### config.mk
export PLATFORM = asap7
export DESIGN_NAME = piso_serializer
export DESIGN_NICKNAME = d
export VERILOG_FILES = /design/src/rtl/piso_serializer.sv
export SDC_FILE = /design/constraint.sdc
export NUM_CORES = 1
export LEC_CHECK = 0
export BUFFER_PORTS_ARGS = -buffer_cell BUFx4_ASAP7_75t_R
export CORE_AREA = 1.5 1.5 11.5 11.7
export CORNER = BC
export CTS_BUF_LIST = BUFx4_ASAP7_75t_R BUFx8_ASAP7_75t_R BUFx16f_ASAP7_75t_R
export DETAILED_ROUTE_END_ITERATION = 8
export DIE_AREA = 0 0 13 13.2
export GPL_ROUTABILITY_DRIVEN = 1
export PLACE_DENSITY_LB_ADDON = 0.25
export SYNTH_ARGS = -nofsm -noshare
export SYNTH_HDL_FRONTEND = slang
export SYNTH_SLANG_ARGS = --single-unit
### constraint.sdc
# times in ps, capacitances in fF
create_clock -name clk -period 150 [get_ports clk]
set_input_delay 7.5 -clock clk [delete_from_list [all_inputs] [get_ports clk]]
set_output_delay 7.5 -clock clk [all_outputs]
set_load 3 [all_outputs]
### src/rtl/piso_serializer.sv
// Parallel-in/serial-out stage: takes WIDTH-bit words on a valid/ready
// handshake and emits one bit per clk with no gaps between back-to-back words.
module piso_serializer #(
  parameter int   WIDTH     = 8,
  parameter bit   MSB_FIRST = 1'b1,
  parameter logic IDLE_BIT  = 1'b0
) (
  input  logic             clk,
  input  logic             rst,
  input  logic [WIDTH-1:0] din,
  input  logic             din_valid,
  output logic             din_ready,
  output logic             prtx,
  output logic             prtx_valid,
  output logic             busy,
  output logic             frame_done,
  output logic [15:0]      frame_count
);

  localparam int CW = $clog2(WIDTH);
  localparam logic [CW-1:0] LAST = CW'(WIDTH - 1);

  typedef enum logic {IDLE, SHIFT} state_t;

  state_t           state;
  logic [CW-1:0]    cnt;
  logic [WIDTH-2:0] sreg;
  logic [WIDTH-2:0] sreg_load;
  logic             first_bit;
  logic             at_last;
  logic             accept;

  // Handshake: a word transfers on a clk edge where din_valid && din_ready.
  // din_ready is combinational and is held low while rst is asserted.
  assign at_last    = (state == SHIFT) && (cnt == LAST);
  assign din_ready  = !rst && ((state == IDLE) || at_last);
  assign accept     = din_valid && din_ready;
  assign busy       = (state == SHIFT);
  assign frame_done = at_last;

  // sreg holds the remaining bits in send order; its top bit goes out next.
  always_comb begin
    sreg_load = '0;
    first_bit = 1'b0;
    if (MSB_FIRST) begin
      first_bit = din[WIDTH-1];
      sreg_load = din[WIDTH-2:0];
    end else begin
      first_bit = din[0];
      for (int i = 0; i < WIDTH - 1; i++) begin
        sreg_load[WIDTH-2-i] = din[i+1];
      end
    end
  end

  always_ff @(posedge clk) begin
    if (rst) begin
      state       <= IDLE;
      cnt         <= '0;
      sreg        <= '0;
      prtx        <= IDLE_BIT;
      prtx_valid  <= 1'b0;
      frame_count <= 16'd0;
    end else if (accept) begin
      state       <= SHIFT;
      cnt         <= '0;
      sreg        <= sreg_load;
      prtx        <= first_bit;
      prtx_valid  <= 1'b1;
      frame_count <= frame_count + 16'd1;
    end else if (state == SHIFT) begin
      if (at_last) begin
        state      <= IDLE;
        prtx       <= IDLE_BIT;
        prtx_valid <= 1'b0;
      end else begin
        prtx <= sreg[WIDTH-2];
        sreg <= sreg << 1;
        cnt  <= cnt + 1'b1;
      end
    end
  end

endmodule
==> flow_metrics.tcl <==
set metrics [dict create \
    grt_pass1_wl_um 867 \
    grt_max_degree 19 \
    slowest_delay_ps 48 \
    drt-vias-per-instance 5.94 \
    crit_arrival_ps 200 \
    cap_violations 0 \
    crit_chain "OR4x1 -> OR4x2 -> OR4x1 -> AND3x2" \
    initial_core_util_pct 24.4 \
    core_um2 99.3 \
    grtUsagem4_pct 1.50 \
    cts-htree-levels 2 \
    r2r_setup_slack_ps -13 \
    synthToLayoutAreaGrowth_pct 41.2 \
    crit_fanout 7 \
    ant_nets 0 \
    worstSkewPairLatency_ps 41 \
    clockRootBuffer "BUFx4" \
    netlist_area_um2 24.2 \
    postSynthAreaPerCell_um2 0.131 \
    dr.pass1.iters 2 \
    routedWlPerCell_um 1.69 \
    final_max_slew_viol_count 0 \
    outcome "complete, but fails checks" \
    clk_pin_slew_worst_paths_ps 14 \
    crit_family "simple AND/OR/NAND/NOR gates" \
    grt-busiest-layer "M2" \
    postSynthCellCount 184 \
    fin_nets 265 \
    worstSetupStartpointType "flip-flop" \
    tightest_slew_ps 48.6 \
    dieHeight_um 13.2 \
    worstSetupPathDepth 4 \
    cts_buffers 5 \
    worst_slack_ps -13.3 \
    utilization_pct 34.4 \
    rsz0062_at_grt "true" \
    drive_gt1_share_pct 53.1 \
    peakVddDrop_v 0.00414 \
    yosys.area.top_type "DFFHQNx1" \
    dr_total_vias 1947 \
    yosys_warnings 1 \
    port_buffers 31 \
    rows 37 \
    fillers 480 \
    clock-sinks 29 \
    critPathBufInv 0 \
    cp.required_ps 187 \
    timing.final.crit_share_pct 109 \
    fmax_mhz 6120 \
    syn_nets 195 \
    internal-power_w 0.000498 \
    die_area_um2 172 \
    grt_overflow 0 \
    final_cells 328 \
    hp-class "in2reg" \
    routed_wl_um 553 \
    drc 0 \
    placed_area_um2 31.2 \
    ios 32 \
    ys_seq_elements 29 \
    violations "negative setup slack" \
    min_period_ps 163 \
    finalInstanceArea_um2 34.2 \
    worstSetupPathType "reg2reg" \
    setup_viol 16 \
    switching_power_w 0.000162 \
    cts_max_path_buffers 2 \
    antenna_cells 0 \
    grtUsageTotal_pct 3.91 \
    powerDensity_mw_per_mm2 19300 \
    tritoncts "built" \
    pwr-share-seq_pct 47.3 \
    ys_seq_area_share_pct 35.0 \
    rr_worst_depth 4 \
    power.leakage_nw 23.1 \
    hold_depth 4 \
    dp.cells 306 \
    p_clk_share_pct 34.1 \
    synth_cell_types 30 \
    grtUsagem2_pct 9.06 \
    final_hold_viol_count 0 \
    swShare_pct 24.5 \
    drt_iter0_markers 31 \
    die_w_um 13 \
    crit_top_cell "OR4x1" \
    gp_congestion 0.510 \
    yosys-top-cells-area "DFFHQNx1, AOI211x1, OA211x2, INVx1, OR3x1" \
    finClkSkew_ps 2.44 \
    synth_top_cell_area_share_pct 35.0 \
    combPwrFrac_pct 18.7 \
    post-dp-hpwl_um 402 \
    crit_slowest_cell "DFFHQNx2" \
    max_slew_margin_pct 84.8 \
    grt_pass1_vias 1876 \
    use_m3_pct 7.15 \
    end_kind "flip-flop" \
]
## Yosys cell counts
cell and instances:
OR3x1 11, NAND2x1 9, AND2x4 1, AO31x2 1, INVx2 1, OA31x2 4
AO211x2 1, NOR3x1 4, OA21x2 9, OA211x2 10, AND4x1 5, AOI21x1 1
OR4x1 6, AND3x1 5, INVx1 22, AND5x1 3, OAI21x1 2, OR2x2 7
AND2x2 3, OR3x2 1, AOI211x1 10, AO21x1 9, BUFx2 10, XNOR2x2 1
AND3x2 1, BUFx3 1, DFFHQNx1 29, BUFx6f 5, NOR2x1 8, OR5x1 4
## cells in the final DEF, fill, tap and decap left out, drive strengths merged
| cell | n |
|---|---|
| AOI211 | 10 |
| OA211 | 10 |
| OAI21 | 2 |
| OR3 | 12 |
| OA31 | 4 |
| NOR2 | 8 |
| AND3 | 6 |
| OA21 | 9 |
| NOR3 | 4 |
| NAND2 | 9 |
| AND5 | 3 |
| AND4 | 5 |
| AO31 | 1 |
| OR4 | 6 |
| OR2 | 7 |
| AO211 | 1 |
| DFFHQN | 29 |
| OR5 | 4 |
| AO21 | 9 |
| BUF | 85 |
| AOI21 | 1 |
| INV | 23 |
| AND2 | 5 |
| XNOR2 | 1 |
## layer usage
layer  up-vias  wire length, um
M6           0                0
M2        1058              246
M4          25               33
M7           -                0
M3          75              253
M5           0               19
M1         789                -
## cell families (layout without fill, tap and decap cells)
logic type,count (synthesis),after routing,synth area share (%)
XOR/XNOR,1,1,0.663
flip-flops,29,29,35.0
AO/OA/AOI/OAI,47,47,26.1
buffers and inverters,39,108,10.6
AND/OR/NAND/NOR,68,69,27.7
## per-stage QoR
step           hold slack (ps)  power (W)  TNS (ps)  setup slack (ps)
6_report                 0.881   0.000661      -115             -13.3
5_1_grt                 -0.162   0.000677      -177             -16.6
4_1_cts                  0.208   0.000658      -135             -16.4
3_5_place_dp              29.1   0.000421      -163             -16.1
3_3_place_gp              28.7   0.000421      -157             -15.9
2_1_floorplan             11.1   0.000391      -161             -20.9
## flip-flops by register name, indices dropped and copies added (netlist names)
signal / flops
busy: 1
cnt: 3
frame_count: 16
prtx: 1
prtx_valid: 1
sreg: 7
## power by group through the flow
stage          Clock [W]  Combinational [W]  Sequential, W
2_1_floorplan          0          0.0000700       0.000321
5_1_grt         0.000236           0.000129       0.000312
3_5_place_dp           0           0.000100       0.000321
4_1_cts         0.000227           0.000119       0.000312
6_report        0.000225           0.000123       0.000312
3_3_place_gp           0           0.000100       0.000321
## area by class of cell
cell class / instances / area [um^2] / area share, %
multi-input combinational: 117 / 13.7 / 40.2
sequential: 29 / 8.49 / 24.8
timing repair buffer: 78 / 7.90 / 23.1
tap: 74 / 2.16 / 6.32
inverter: 23 / 1.08 / 3.16
clock buffer: 7 / 0.787 / 2.30
## tightest hold or removal path, stage by stage
cell and delay (ps):
BUFx4 16, NAND2x1 6, OA211x2 17, AOI211x1 7
## path summary, 6_finish.rpt
path                                     start               to
worst min register to register         sreg[5]          sreg[6]
worst min-delay path                    din[4]          sreg[4]
worst max-delay path            frame_count[0]  frame_count[14]
worst max register to register  frame_count[0]  frame_count[14]
## timing repair
| item | 4_1_cts | 5_1_grt |
|---|---|---|
| gates cloned | 0 | 1 |
| setup buffers | 10 | 3 |
| resized for setup | 17 | 10 |
| hold endpoints to repair | 2 | 0 |
| pin swaps | 18 | 13 |
| setup endpoints to repair | 21 | 27 |
| hold buffers | 3 | 0 |
No activity file was read; power rests on OpenSTA's default activity.
